[src/rtl/rr_mux_n.sv]
// rtl/rr_mux_n.sv - round-robin N-channel registered mux; optional RR_MUX_FIXED_PRIO_EN adds fixed_prio
module rr_mux_n #(
    parameter int WIDTH    = 16,
    parameter int CHANNELS = 4
) (
    input  logic                          clk,
    input  logic                          reset,
`ifdef RR_MUX_FIXED_PRIO_EN
    input  logic                          fixed_prio,
`endif
    input  logic [CHANNELS*WIDTH-1:0]     in_data,
    input  logic [CHANNELS-1:0]           in_valid,
    output logic [CHANNELS-1:0]           in_ready,
    output logic [WIDTH-1:0]              out_data,
    output logic                          out_valid,
    input  logic                          out_ready,
    output logic [$clog2(CHANNELS)-1:0]   out_sel
);

    localparam int SEL_W = $clog2(CHANNELS);

    typedef enum logic {
        EMPTY = 1'b0,
        FULL  = 1'b1
    } state_t;

    state_t             state_q;
    state_t             state_d;
    logic [SEL_W-1:0]   ptr_q;
    logic [SEL_W-1:0]   grant_idx;
    logic               load;
    logic               ptr_en;
    logic [WIDTH-1:0]   chan [CHANNELS];

    for (genvar c = 0; c < CHANNELS; c++) begin : g_unpack
        assign chan[c] = in_data[c*WIDTH +: WIDTH];
    end

    assign out_valid = (state_q == FULL);

    // A word is taken whenever someone is valid and the output slot is free or draining;
    // reset suppresses acceptance so no producer sees a handshake while reset is high.
    assign load = (|in_valid) && (!out_valid || out_ready) && !reset;

    assign in_ready = load ? (CHANNELS'(1) << grant_idx) : '0;

`ifdef RR_MUX_FIXED_PRIO_EN
    assign ptr_en = load && !fixed_prio;
`else
    assign ptr_en = load;
`endif

    // Arbitration: pick the valid channel closest after ptr (ptr itself is searched last).
    always_comb begin
        int best_d;
        int d;
        grant_idx = '0;
        best_d    = CHANNELS;
        d         = 0;
`ifdef RR_MUX_FIXED_PRIO_EN
        if (fixed_prio) begin
            for (int i = CHANNELS - 1; i >= 0; i--) begin
                if (in_valid[i]) begin
                    grant_idx = SEL_W'(i);
                end
            end
        end else
`endif
        begin
            for (int i = 0; i < CHANNELS; i++) begin
                d = i - int'(ptr_q) - 1;
                if (d < 0) begin
                    d = d + CHANNELS;
                end
                if (in_valid[i] && (d < best_d)) begin
                    best_d    = d;
                    grant_idx = SEL_W'(i);
                end
            end
        end
    end

    // Output slot state: EMPTY/FULL next-state logic.
    always_comb begin
        state_d = state_q;
        case (state_q)
            EMPTY:   if (load) state_d = FULL;
            FULL:    if (out_ready && !load) state_d = EMPTY;
            default: state_d = EMPTY;
        endcase
    end

    // State register; reset discards any held word.
    always_ff @(posedge clk) begin
        if (reset) begin
            state_q <= EMPTY;
        end else begin
            state_q <= state_d;
        end
    end

    // Output word, source tag and round-robin pointer capture on load.
    always_ff @(posedge clk) begin
        if (reset) begin
            out_data <= '0;
            out_sel  <= '0;
            ptr_q    <= SEL_W'(CHANNELS - 1);
        end else begin
            if (load) begin
                out_data <= chan[grant_idx];
                out_sel  <= grant_idx;
            end
            if (ptr_en) begin
                ptr_q <= grant_idx;
            end
        end
    end

endmodule

[config.mk]
export PLATFORM = ihp-sg13g2
export DESIGN_NAME = rr_mux_n
export DESIGN_NICKNAME = d
export VERILOG_FILES = /design/src/rtl/rr_mux_n.sv
export SDC_FILE = /design/constraint.sdc
export NUM_CORES = 1
export LEC_CHECK = 0
export BUFFER_PORTS_ARGS = -buffer_cell sg13g2_buf_2
export CORE_MARGIN = 17
export CORE_UTILIZATION = 46
export CTS_CLUSTER_DIAMETER = 80
export DETAILED_ROUTE_END_ITERATION = 16
export GPL_ROUTABILITY_DRIVEN = 0
export GPL_TIMING_DRIVEN = 0
export PLACE_DENSITY_LB_ADDON = 0.2
export SLEW_MARGIN = 25
export SYNTH_ARGS = -nofsm -noshare
export SYNTH_HDL_FRONTEND = slang
export SYNTH_SLANG_ARGS = --single-unit
[constraint.sdc]
create_clock -name clk -period 1.5 [get_ports clk]
set_clock_uncertainty 0.15 [all_clocks]
set_input_delay 0.075 -clock clk [delete_from_list [all_inputs] [get_ports clk]]
set_output_delay 0.075 -clock clk [all_outputs]
set_load 0.03 [all_outputs]
## Word-level counts from Yosys, hierarchy flattened

Index checks and enable logic that the tools add are counted.

- Equal/unequal tests: 0
- Reduce and logical (&&, ||, !) cells: 12
- Divide/modulo/power cells: 0
- Add/subtract/negate cells: 12
- Order comparisons: 9
- Bitwise operators: 2
- Shift-type cells: 1
- Multipliers: 0
- Mux-type cells: 17

Operators with widths:

| kind | number |
|---|---|
| 2-to-1 mux 32 bit | 7 |
| less-than comparator 32 bit | 3 |
| binary-select mux 16 bit (select 2 bit) | 1 |
| less-than comparator 32 x 4 -> 1 bit (second input constant) | 1 |
| 2-to-1 mux 16 bit | 2 |
| adder 4 x 4 -> 5 bit (second input constant) | 4 |
| less-than comparator 4 x 1 -> 1 bit (second input constant) | 4 |
| subtractor 3 x 2 -> 4 bit (second input constant) | 4 |
| logical AND 1 bit | 7 |
| subtractor 1 x 2 -> 3 bit (first input constant) | 2 |
| subtractor 2 x 2 -> 3 bit (first input constant) | 2 |
| 2-to-1 mux 2 bit | 2 |
| 2-to-1 mux 4 bit | 1 |
| OR reduction 4 bit | 1 |
| << shifter 1 x 2 -> 4 bit (first input constant) | 1 |
| >= comparator 3 bit (second input constant) | 1 |
| logical NOT 1 bit | 3 |
| 2-to-1 mux 1 bit | 3 |
| inverter 2 -> 3 bit | 1 |
| one-hot mux 1 bit (2 select lines) | 1 |
| logical OR 1 bit | 1 |
| inverter 1 bit | 1 |

- Input bits: 71
- Memories: 0
- ROM bits: 0
- RAM bits: 0
- Register bits after elaboration: 21
- Logic and storage cells: 57
- Bits in latches: 0

## Longest topological paths before layout

Gate-level depths: netlist (run 1).

- Word-level depth: 20
- Gate-level depth with buffers: 8
- Depth with buffers taken out: 6

## Least setup slack after synthesis (run 1)

OpenSTA, ideal clock, no wires.

- Path type: reg2out
- From: reg state_q (netlist: out_valid)
- To: out in_ready[1]
- Path buffers: 2
- Data required time: 1275 ps
- Arrival: 1043 ps
- Setup slack: 232 ps
- Cell stages (with the launch flop): 8
- Cells stage by stage: dfrbpq_1 -> nand2b_1 -> nor2b_2 -> nor2b_1 -> and2_1 -> buf_4 -> buf_8 -> and3_1

- Word-level cells in the longest chain between the ends: 5

Ends and longest elaborated chain:

| what | RTL line | RTL |
|---|---|---|
| from (decl) | 27 | `state_t state_q;` |
| from (signal assigned) | 98 | `state_q <= state_d;` |
| logical NOT 1 bit | 43 | `assign load = (\|in_valid) && (!out_valid \|\| out_ready) && !reset;` |
| logical OR 1 bit | 43 |  |
| logical AND 1 bit (2 in a row) | 43 |  |
| 2-to-1 mux 4 bit | 45 | `assign in_ready = load ? (CHANNELS'(1) << grant_idx) : '0;` |
| to (decl) | 13 | `output logic [CHANNELS-1:0] in_ready,` |

No other way between the ends.

## Worst setup path in the final report (run 1)

- From: reg ptr_q[1]
- To: reg out_data[5]

- Word-level cells in the longest chain between the ends: 20

Ends and longest elaborated chain:

| what | RTL line | RTL |
|---|---|---|
| from (decl) | 29 | `logic [SEL_W-1:0] ptr_q;` |
| from (signal assigned) | 107 | `ptr_q <= SEL_W'(CHANNELS - 1);` |
| from (signal assigned) | 114 | `ptr_q <= grant_idx;` |
| subtractor 1 x 2 -> 3 bit | 71 | `d = i - int'(ptr_q) - 1;` |
| subtractor 3 x 2 -> 4 bit | 71 |  |
| adder 4 x 4 -> 5 bit or less-than comparator 4 x 1 -> 1 bit (tied branches) | 73, 72 |  |
| 2-to-1 mux 32 bit | 72 | `if (d < 0) begin` |
| less-than comparator 32 x 4 -> 1 bit | 75 | `if (in_valid[i] && (d < best_d)) begin` |
| logical AND 1 bit | 75 |  |
| 2-to-1 mux 32 bit | 75 |  |
| less-than comparator 32 bit | 75 |  |
| [... 3 more ...] | n/a |  |
| logical AND 1 bit | 75 |  |
| 2-to-1 mux 32 bit | 75 |  |
| less-than comparator 32 bit | 75 |  |
| logical AND 1 bit | 75 |  |
| 2-to-1 mux 2 bit (*) | 75 |  |
| inverter 2 -> 3 bit (not written as such) (*) | 110 | `out_data <= chan[grant_idx];` |
| binary-select mux 16 bit (select 2 bit) (*) | 110 |  |
| 2-to-1 mux 16 bit (not written as such) (*) (2 in a row) | 110 |  |
| to (signal assigned) | 110 |  |
| to (decl) | 14 | `output logic [WIDTH-1:0] out_data,` |

Mark *: on every way between the ends. The rest lies on a longest branch, timed or not. The select of a mux whose other input is x is not followed.
A chain may end at the register's enable or synchronous reset.

==> flow_summary.ini, run 1 <==
[synth]
synthDominantCellAreaShare_pct = 39.58
syn-cell-area_mm2 = 0.002600
synth_area_leaders = dfrbpq_1, mux2_1, nand2_1
synth_comb_area_leader = multiplexers
synth.area.mux_share_pct = 23.31
synth_common_cells = nand2_1, mux2_1, dfrbpq_1
ys.flop_type = dfrbpq_1
synth_seq_area_share_pct = 39.58
ys_ff_latch = 21
ys_types = 24
yosysWarnings = 1
synth_xor_area_share_pct = 0
synth-compound-area-share_pct = 12.61
synthSimpleGateAreaFrac_pct = 16.96
syn_inst = 155
yosysMostFrequentCell = nand2_1
post_synth.cell_area_avg_um2 = 16.77
yosys.area.top_type = dfrbpq_1

[sta]
max_clock_freq_ghz = 0.7037
drv_fanout = 0
fin_crit_ns = 1.421
worstMarginPinSlew_ns = 0.2897
period_share_pct = 94.74
rsz0062_at_grt = no
postLayoutSetupSlackWorst_ns = 0.07891
whs_ns = 0.001206
setup_viol = 0
relSlewSlack_pct = 88.44
drv_slew = 0
hold_viol_final = 0

[place]
dpl-instance-area_mm2 = 0.003647
dp_hpwl_um = 5703
place_ws_ns = -0.2625
io_buffers = 93

[clocking]
root_buffer = buf_4
ctsLongestPathBuffers = 2
cts_sinks = 21
numCtsBuffers = 5
cts_tree = done
htree_levels = 2
clk_latency_ns = 0.19
cts.clk_slew.worst_paths_ns = 0.04

[global_route]
grt_use_total_pct = 8.546
antenna_found_initial = 0
grt_pass1_wl_um = 10980
grt_overflow = 0
grt_max_degree = 9
first_global_vias = 1621

[final_layout]
fin_nets = 375
n_antenna_cell = 0
nFillCells = 268
syn2layout_area_growth_pct = 56.94
drive_above_1_share_pct = 40.66
post-route-util_pct = 75.88
final_area_mm2 = 0.004081

[pwr]
powerDensity_mw_per_mm2 = 410.6
p_leak_nw = 111.0
peakVddDrop_v = 0.007647
power_w = 0.001676

[floorplanning]
start_util_pct = 48.35
dieArea_mm2 = 0.01192
taps = 0
fp.dieH_um = 109.2
core_area_mm2 = 0.005378
die_w_um = 109.2
rows = 19
io_pins = 94

[worst_setup_path]
crit_arrival_ns = 1.35
cp.required_ns = 1.43
worst_setup_path_end_kind = flop
crit_type = reg2reg
start_kind = flop
worst-path-max-fanout = 8

[detailed_routing]
drc = 0
ant_nets = 0
drtPass1Iterations = 4
routed_wl_um = 7500
viasPerCell = 5.243
wl_per_cell_um = 24.59
vias = 1599
drt_iter0_markers = 86

[outcome]
status = finished, final reports clean

[flow_run]
max_cap_violations = 0

[hold_path]
min_path_type = in2reg
## area by class of cell
type | instances | area [um^2] | area share (%)
multi-input cells | 119 | 1384 | 33.93
repair buffers | 124 | 1270 | 31.12
flip-flops and latches | 21 | 1032 | 25.30
tie cells | 21 | 152.4 | 3.735
plain buffers | 6 | 117.9 | 2.890
clock buffers | 5 | 72.58 | 1.779
inverters | 6 | 34.47 | 0.8448
clock inverters | 3 | 16.33 | 0.4002
## per-stage QoR
stage	instances	setup TNS, ns
after global placement	268	0
final	305	0
after floorplan	175	0
after detailed placement	276	-2.066
after global routing	305	0
after CTS	298	0
## sequential cells by signal, summed over array words and instances, names as in the netlist
register	count
ptr_q	2
out_data	16
out_sel	2
out_valid	1
## worst max-delay path: stages, from the launching register on
cell and delay (ns):
dfrbpq_2 0.22, mux2_1 0.14, a22oi_1 0.06, o21ai_1 0.06, buf_4 0.14, buf_8 0.08, buf_4 0.12, mux2_1 0.17
a22oi_1 0.09, nand2_1 0.07
## layer usage
layer	routed length, um	track usage [%]	up-vias
Metal5	0	0	-
Metal4	136	0	0
Metal3	2994	12.00	36
Metal2	4368	23.79	716
Metal1	-	-	847
## cells by family after synthesis
logic type	count (synthesis)
flops	21
buf+inv	14
compound gates	32
simple gates	54
other cells	1
mux	33
## report_power, final
group	switching (W)	internal [W]
registers	0.0000280	0.000847
logic	0.000250	0.000291
clock network	0.000130	0.000129
total	0.000408	0.00127
## cells in the final DEF, fill, tap and decap left out, types with 3 or more instances in the layout
cell           count
a21oi_1            7
a22oi_1           19
buf_1             15
buf_2             96
buf_4              7
buf_8              6
dfrbpq_1          19
dlygate4sd3_1      9
inv_1              8
mux2_1            29
mux2_2             4
nand2_1           34
nand2b_1           3
nor2_1             3
nor2b_2            3
o21ai_1            5
or2_1              3
tiehi             21
## what timing repair did
item,in CTS,in global routing
endpoints found under the hold margin,7,0
endpoints found under the setup margin,17,13
pin swaps,3,0
hold buffers,9,0
gates resized for setup,19,6
setup buffers,5,9
## worst paths after layout
check	start	end	slack [ns]	depth (start not counted)
max reg2reg	ptr_q[1]$_SDFFE_PP1P_	out_data[5]$_SDFFE_PP0P_	0.08	9
max	ptr_q[1]$_SDFFE_PP1P_	out_data[5]$_SDFFE_PP0P_	0.08	9
min	in_data[20]	out_data[4]$_SDFFE_PP0P_	0.001	4
min reg2reg	out_sel[0]$_SDFFE_PP0P_	out_sel[0]$_SDFFE_PP0P_	0.17	2
Note: power is estimated with default switching activity, not from simulation.
==> run 2: changes to the inputs <==
- RECOVER_POWER: not set -> 50
- REMOVE_ABC_BUFFERS: not set -> 1
==> flow_summary.ini, run 2 (same netlist as run 1, synthesis figures left out) <==
[clocking]
clk_latency_ns = 0.19
htree_levels = 2
ctsLongestPathBuffers = 2
root_buffer = buf_4
cts_sinks = 21
cts_tree = done
cts.clk_slew.worst_paths_ns = 0.05
numCtsBuffers = 5

[worst_setup_path]
worst_setup_path_end_kind = flop
path_cells = mux2_1 > a22oi_1 > o21ai_1 > buf_2 > buf_4 > buf_4 > mux2_1 > a22oi_1 > nand2_1
start_kind = flop
crit_family = buffers and inverters
cp.required_ns = 1.42
crit_arrival_ns = 1.32
critical-path-slowest-cell = dfrbpq_2
worst-path-buf-inv = 3
crit_type = reg2reg
worst-path-max-fanout = 8
r2r_setup_slack_ns = 0.10
max_stage_delay_ns = 0.22

[pwr]
p_clk_share_pct = 16.3
comb_power_share_pct = 28.9
intPower_w = 0.001209
powerDensity_mw_per_mm2 = 421.1
p_seq_share_pct = 54.8
power_w = 0.001594
peakVddDrop_v = 0.004722
p_leak_nw = 125.2
p_sw_share_pct = 24.17
p_switching_w = 0.0003852

[detailed_routing]
vias = 1449
wl_per_cell_um = 22.98
drtPass1Iterations = 4
drt_iter0_markers = 38
viasPerCell = 4.997
drc = 0
ant_nets = 0
routed_wl_um = 6663

[sta]
max_clock_freq_ghz = 0.7159
rsz0062_at_grt = no
setup_viol = 0
tns_ns = 0
period_share_pct = 93.13
relSlewSlack_pct = 89.72
drv_fanout = 0
worstMarginPinSlew_ns = 0.2577
postLayoutSetupSlackWorst_ns = 0.1031
drv_slew = 0
fin_crit_ns = 1.397
hold_viol_final = 0

[final_layout]
post-route-util_pct = 70.38
layout_commonest_cell = buf_2
top_register = out_data
reg_top3 = out_data (16), out_sel (2), ptr_q (2)
largest_reg_flops = 16
fin_nets = 360
syn2layout_area_growth_pct = 45.57
final_area_mm2 = 0.003785
drive_above_1_share_pct = 33.79
n_antenna_cell = 0
final_cell_mix = buf_2, nand2_1, mux2_1, buf_1, tiehi

[global_route]
grt_max_degree = 9
grt_overflow = 0
grt_use_total_pct = 7.593
global_route.usage.metal2_pct = 19.69
metal4_usage_pct = 0
antenna_found_initial = 0
gr-max-usage-layer = Metal2
grt_use_metal3_pct = 11.73
grt_pass1_wl_um = 10050
first_global_vias = 1541

[floorplanning]
rows = 19
start_util_pct = 48.35
taps = 0
io_pins = 94
dieArea_mm2 = 0.01192
core_area_mm2 = 0.005378
die_w_um = 109.2
fp.dieH_um = 109.2

[outcome]
status = finished, final reports clean

[place]
io_buffers = 93
dp_hpwl_um = 5371
dpl-instance-area_mm2 = 0.003527
place_ws_ns = -0.1850

[flow_run]
max_cap_violations = 0

[hold_path]
min_path_type = in2reg
run 2: cell type report:
| class | count | area [um^2] |
|---|---|---|
| clock inverter | 3 | 16.33 |
| clock buffer | 5 | 72.58 |
| multi-input combinational | 119 | 1379 |
| sequential | 21 | 1031 |
| inverter | 6 | 34.47 |
| fill | 277 | 1593 |
| timing repair buffer | 115 | 1100 |
| tie | 21 | 152.4 |
run 2: metal layers:
metal	wire [um]	up-vias
Metal5	0	-
Metal4	71	0
Metal3	2751	18
Metal2	3840	618
Metal1	-	813
run 2: worst register-to-register path: stages, from the launching register on:
cell,delay (ns)
dfrbpq_2,0.22
mux2_1,0.14
a22oi_1,0.06
o21ai_1,0.05
buf_2,0.10
buf_4,0.12
buf_4,0.13
mux2_1,0.17
a22oi_1,0.08
nand2_1,0.06
run 2: path summary, 6_finish.rpt:
kind,startpoint,to,cells past startpoint
max,ptr_q[1]$_SDFFE_PP1P_,out_data[3]$_SDFFE_PP0P_,9
min reg2reg,out_sel[0]$_SDFFE_PP0P_,out_sel[0]$_SDFFE_PP0P_,2
max reg2reg,ptr_q[1]$_SDFFE_PP1P_,out_data[3]$_SDFFE_PP0P_,9
min,in_data[9],out_data[9]$_SDFFE_PP0P_,4
run 2: per-stage QoR:
step                      hold slack [ns]  cells
after floorplan                  -0.02228    167
after global placement            0.08498    260
after detailed placement          0.08277    273
after CTS                       0.0004126    286
after global routing             0.001881    290
final                            0.007098    290
run 2: power by group through the flow:
| stage | sequential [W] | combinational, W | clock [W] |
|---|---|---|---|
| final | 0.000873 | 0.000461 | 0.000260 |
| after CTS | 0.000872 | 0.000455 | 0.000266 |
| after global placement | 0.000879 | 0.000455 | 0 |
| after floorplan | 0.000939 | 0.000230 | 0 |
| after detailed placement | 0.000881 | 0.000437 | 0 |
| after global routing | 0.000878 | 0.000500 | 0.000287 |
run 2: timing repair:
action | in CTS | in global routing
setup buffers | 0 | 2
endpoints found under the hold margin | 5 | 1
gates resized for setup | 9 | 12
hold buffers | 5 | 2
endpoints found under the setup margin | 14 | 17
==> run 3: changes to the inputs <==
- ABC_AREA: not set -> 1
- CORE_UTILIZATION: 46 -> 49
==> flow_summary.ini, run 3 <==
[place]
dp_cells = 382
dp_hpwl_um = 6934
io_buffers = 93
dpl-instance-area_mm2 = 0.004137

[outcome]
violations = setup timing
status = complete, but fails checks

[sta]
rsz0062_at_grt = yes
drv_slew = 0
setup_viol = 24
hold_viol_final = 0
max_clock_freq_ghz = 0.5223
postLayoutSetupSlackWorst_ns = -0.4145
period_share_pct = 127.6
drv_fanout = 0
worstMarginPinSlew_ns = 0.2944
fin_crit_ns = 1.915
relSlewSlack_pct = 88.26

[synth]
synth-compound-area-share_pct = 3.102
synthDominantCellAreaShare_pct = 33.20
syn_inst = 259
synth.area.mux_share_pct = 0
synth_comb_area_leader = simple AND/OR/NAND/NOR gates
post_synth.cell_area_avg_um2 = 11.97
ys_ff_latch = 21
syn-cell-area_mm2 = 0.003099
synth_seq_area_share_pct = 33.20
yosysMostFrequentCell = nand3_1
yosysWarnings = 1
ys_types = 22
synth_xor_area_share_pct = 0
synthSimpleGateAreaFrac_pct = 54.86
ys.flop_type = dfrbpq_1
yosys.area.top_type = dfrbpq_1
synth_common_cells = nand3_1, nand2_1, nor2b_1
synth_area_leaders = dfrbpq_1, nand3_1, nand2_1

[detailed_routing]
wl_per_cell_um = 25.33
vias = 2456
routed_wl_um = 11250
ant_nets = 0
viasPerCell = 5.532
drtPass1Iterations = 4
drc = 0
drt_iter0_markers = 242

[clocking]
htree_levels = 2
ctsLongestPathBuffers = 2
clk_latency_ns = 0.19
root_buffer = buf_4
numCtsBuffers = 5
cts_sinks = 21
cts_tree = done
cts.clk_slew.worst_paths_ns = 0.05

[final_layout]
final_cell_mix = buf_2, buf_1, nand3_1, nand2_1, nor2b_1
drive_above_1_share_pct = 31.76
n_antenna_cell = 0
largest_reg_flops = 16
layout_commonest_cell = buf_2
reg_top3 = out_data (16), out_sel (2), ptr_q (2)
seqCellArea_mm2 = 0.001032
multi_input_area_mm2 = 0.001833
instances_no_fill = 444
fin_nets = 514
nFillCells = 206
final_area_mm2 = 0.005225
top_register = out_data
syn2layout_area_growth_pct = 68.62

[worst_setup_path]
crit_type = reg2reg
start_kind = flop
cpMostUsedCell = nand2_2
worst-path-max-fanout = 8
critical-path-slowest-cell = dfrbpq_2
crit_arrival_ns = 1.82
crit_family = simple AND/OR/NAND/NOR gates
cp.required_ns = 1.41
worst_setup_path_end_kind = flop
path_cells = inv_2 > nand2_2 > nand2_2 > nand2_2 > nand2_2 > buf_8 > buf_16 > nand2_2 > nand2_2 > nand2_2 > buf_8 > buf_16 > nand2_2 > nor2_2 > buf_8 > buf_16 > nand3_1 > nor2b_1 > nor2b_1
worst-path-buf-inv = 7
max_stage_delay_ns = 0.23

[floorplanning]
die_w_um = 113.5
io_pins = 94
rows = 20
taps = 0
start_util_pct = 51.76
fp.dieH_um = 113.5
dieArea_mm2 = 0.01289
core_area_mm2 = 0.005988

[pwr]
p_clk_share_pct = 13.0
comb_power_share_pct = 44.6
p_leak_nw = 104.3
peakVddDrop_v = 0.006292
p_switching_w = 0.0006099
p_seq_share_pct = 42.4
p_sw_share_pct = 29.57
intPower_w = 0.001452
powerDensity_mw_per_mm2 = 394.7

[global_route]
grt_max_degree = 9
grt_pass1_wl_um = 16440
first_global_vias = 2420
grt_overflow = 0
antenna_found_initial = 0
grt_use_total_pct = 11.53

[flow_run]
max_cap_violations = 0

[hold_path]
min_path_type = in2reg
[run 3: cell types whose count changed in the layout (fill, tap and decap cells not counted), sizes merged, moves of 16 or more]
cell	delta
buf	+60
nand3	+49
mux2	-33
nor2b	+31
nand2b	+29
inv	+21
a22oi	-18
nand2	+16
nand3b	+16
[run 3: final cells by class]
| class | count | share of cell area (%) |
|---|---|---|
| multi-input combinational | 197 | 35.07 |
| sequential | 21 | 19.76 |
| timing repair buffer | 170 | 37.47 |
| clock buffer | 5 | 1.389 |
| inverter | 27 | 3.090 |
| clock inverter | 3 | 0.3125 |
| tie | 21 | 2.917 |
[run 3: path summary, 6_finish.rpt]
check	startpoint	end	slack (ns)	cells past startpoint
setup / recovery	ptr_q[1]$_SDFFE_PP1P_	out_data[13]$_SDFFE_PP0P_	-0.41	19
hold / removal	reset	out_data[5]$_SDFFE_PP0P_	0.02	3
setup reg to reg	ptr_q[1]$_SDFFE_PP1P_	out_data[13]$_SDFFE_PP0P_	-0.41	19
hold reg to reg	out_sel[1]$_SDFFE_PP0P_	out_sel[1]$_SDFFE_PP0P_	0.16	1
[run 3: per-stage QoR]
step	util, %	hold slack (ns)	worst slack, ns	power, W	TNS, ns
6_report	87.27	0.01507	-0.4145	0.002062	-7.173
2_1_floorplan	-	-0.02228	-0.4082	0.001223	-7.804
3_5_place_dp	69.09	0.08249	-1.033	0.001447	-18.02
5_1_grt	87.27	0.007160	-0.4981	0.002166	-9.809
3_3_place_gp	66.30	0.07136	-0.9644	0.001400	-19.09
4_1_cts	85.55	0.001630	-0.2199	0.001970	-3.276
[run 3: layer usage]
layer | wire (um) | vias up | share of wire (%) | track usage, %
Metal1 | - | 1187 | - | -
Metal2 | 5648 | 1116 | 50 | 30.67
Metal3 | 4541 | 148 | 40 | 16.28
Metal4 | 1019 | 5 | 9.1 | 1.079
Metal5 | 36 | - | 0.32 | 0
[run 3: power groups by stage]
stage / logic, W / registers, W / clock network, W
after floorplan: 0.000292 / 0.000931 / 0
after global placement: 0.000525 / 0.000875 / 0
after detailed placement: 0.000569 / 0.000878 / 0
after CTS: 0.000835 / 0.000873 / 0.000263
after global routing: 0.000987 / 0.000878 / 0.000301
final: 0.000919 / 0.000875 / 0.000269
[run 3: repair_timing]
item | in CTS | in global routing
setup endpoints to repair | 24 | 24
setup buffers | 80 | 12
gates resized for setup | 75 | 17
cloned | 0 | 0
hold endpoints to repair | 1 | 0
hold buffers | 2 | 0
pin swaps | 11 | 3
[run 3: worst register-to-register path, delay by kind of cell (launching register included)]
| family | cells | stage delay (ns) |
|---|---|---|
| and+or+nand+nor | 12 | 0.85 |
| DFF | 1 | 0.23 |
| buffers and inverters | 7 | 0.56 |
[run 3: logic make-up after synthesis]
kind of cell	Yosys count
other	1
flip-flops	21
AND/OR/NAND/NOR	187
buffers and inverters	40
AO/OA/AOI/OAI	10
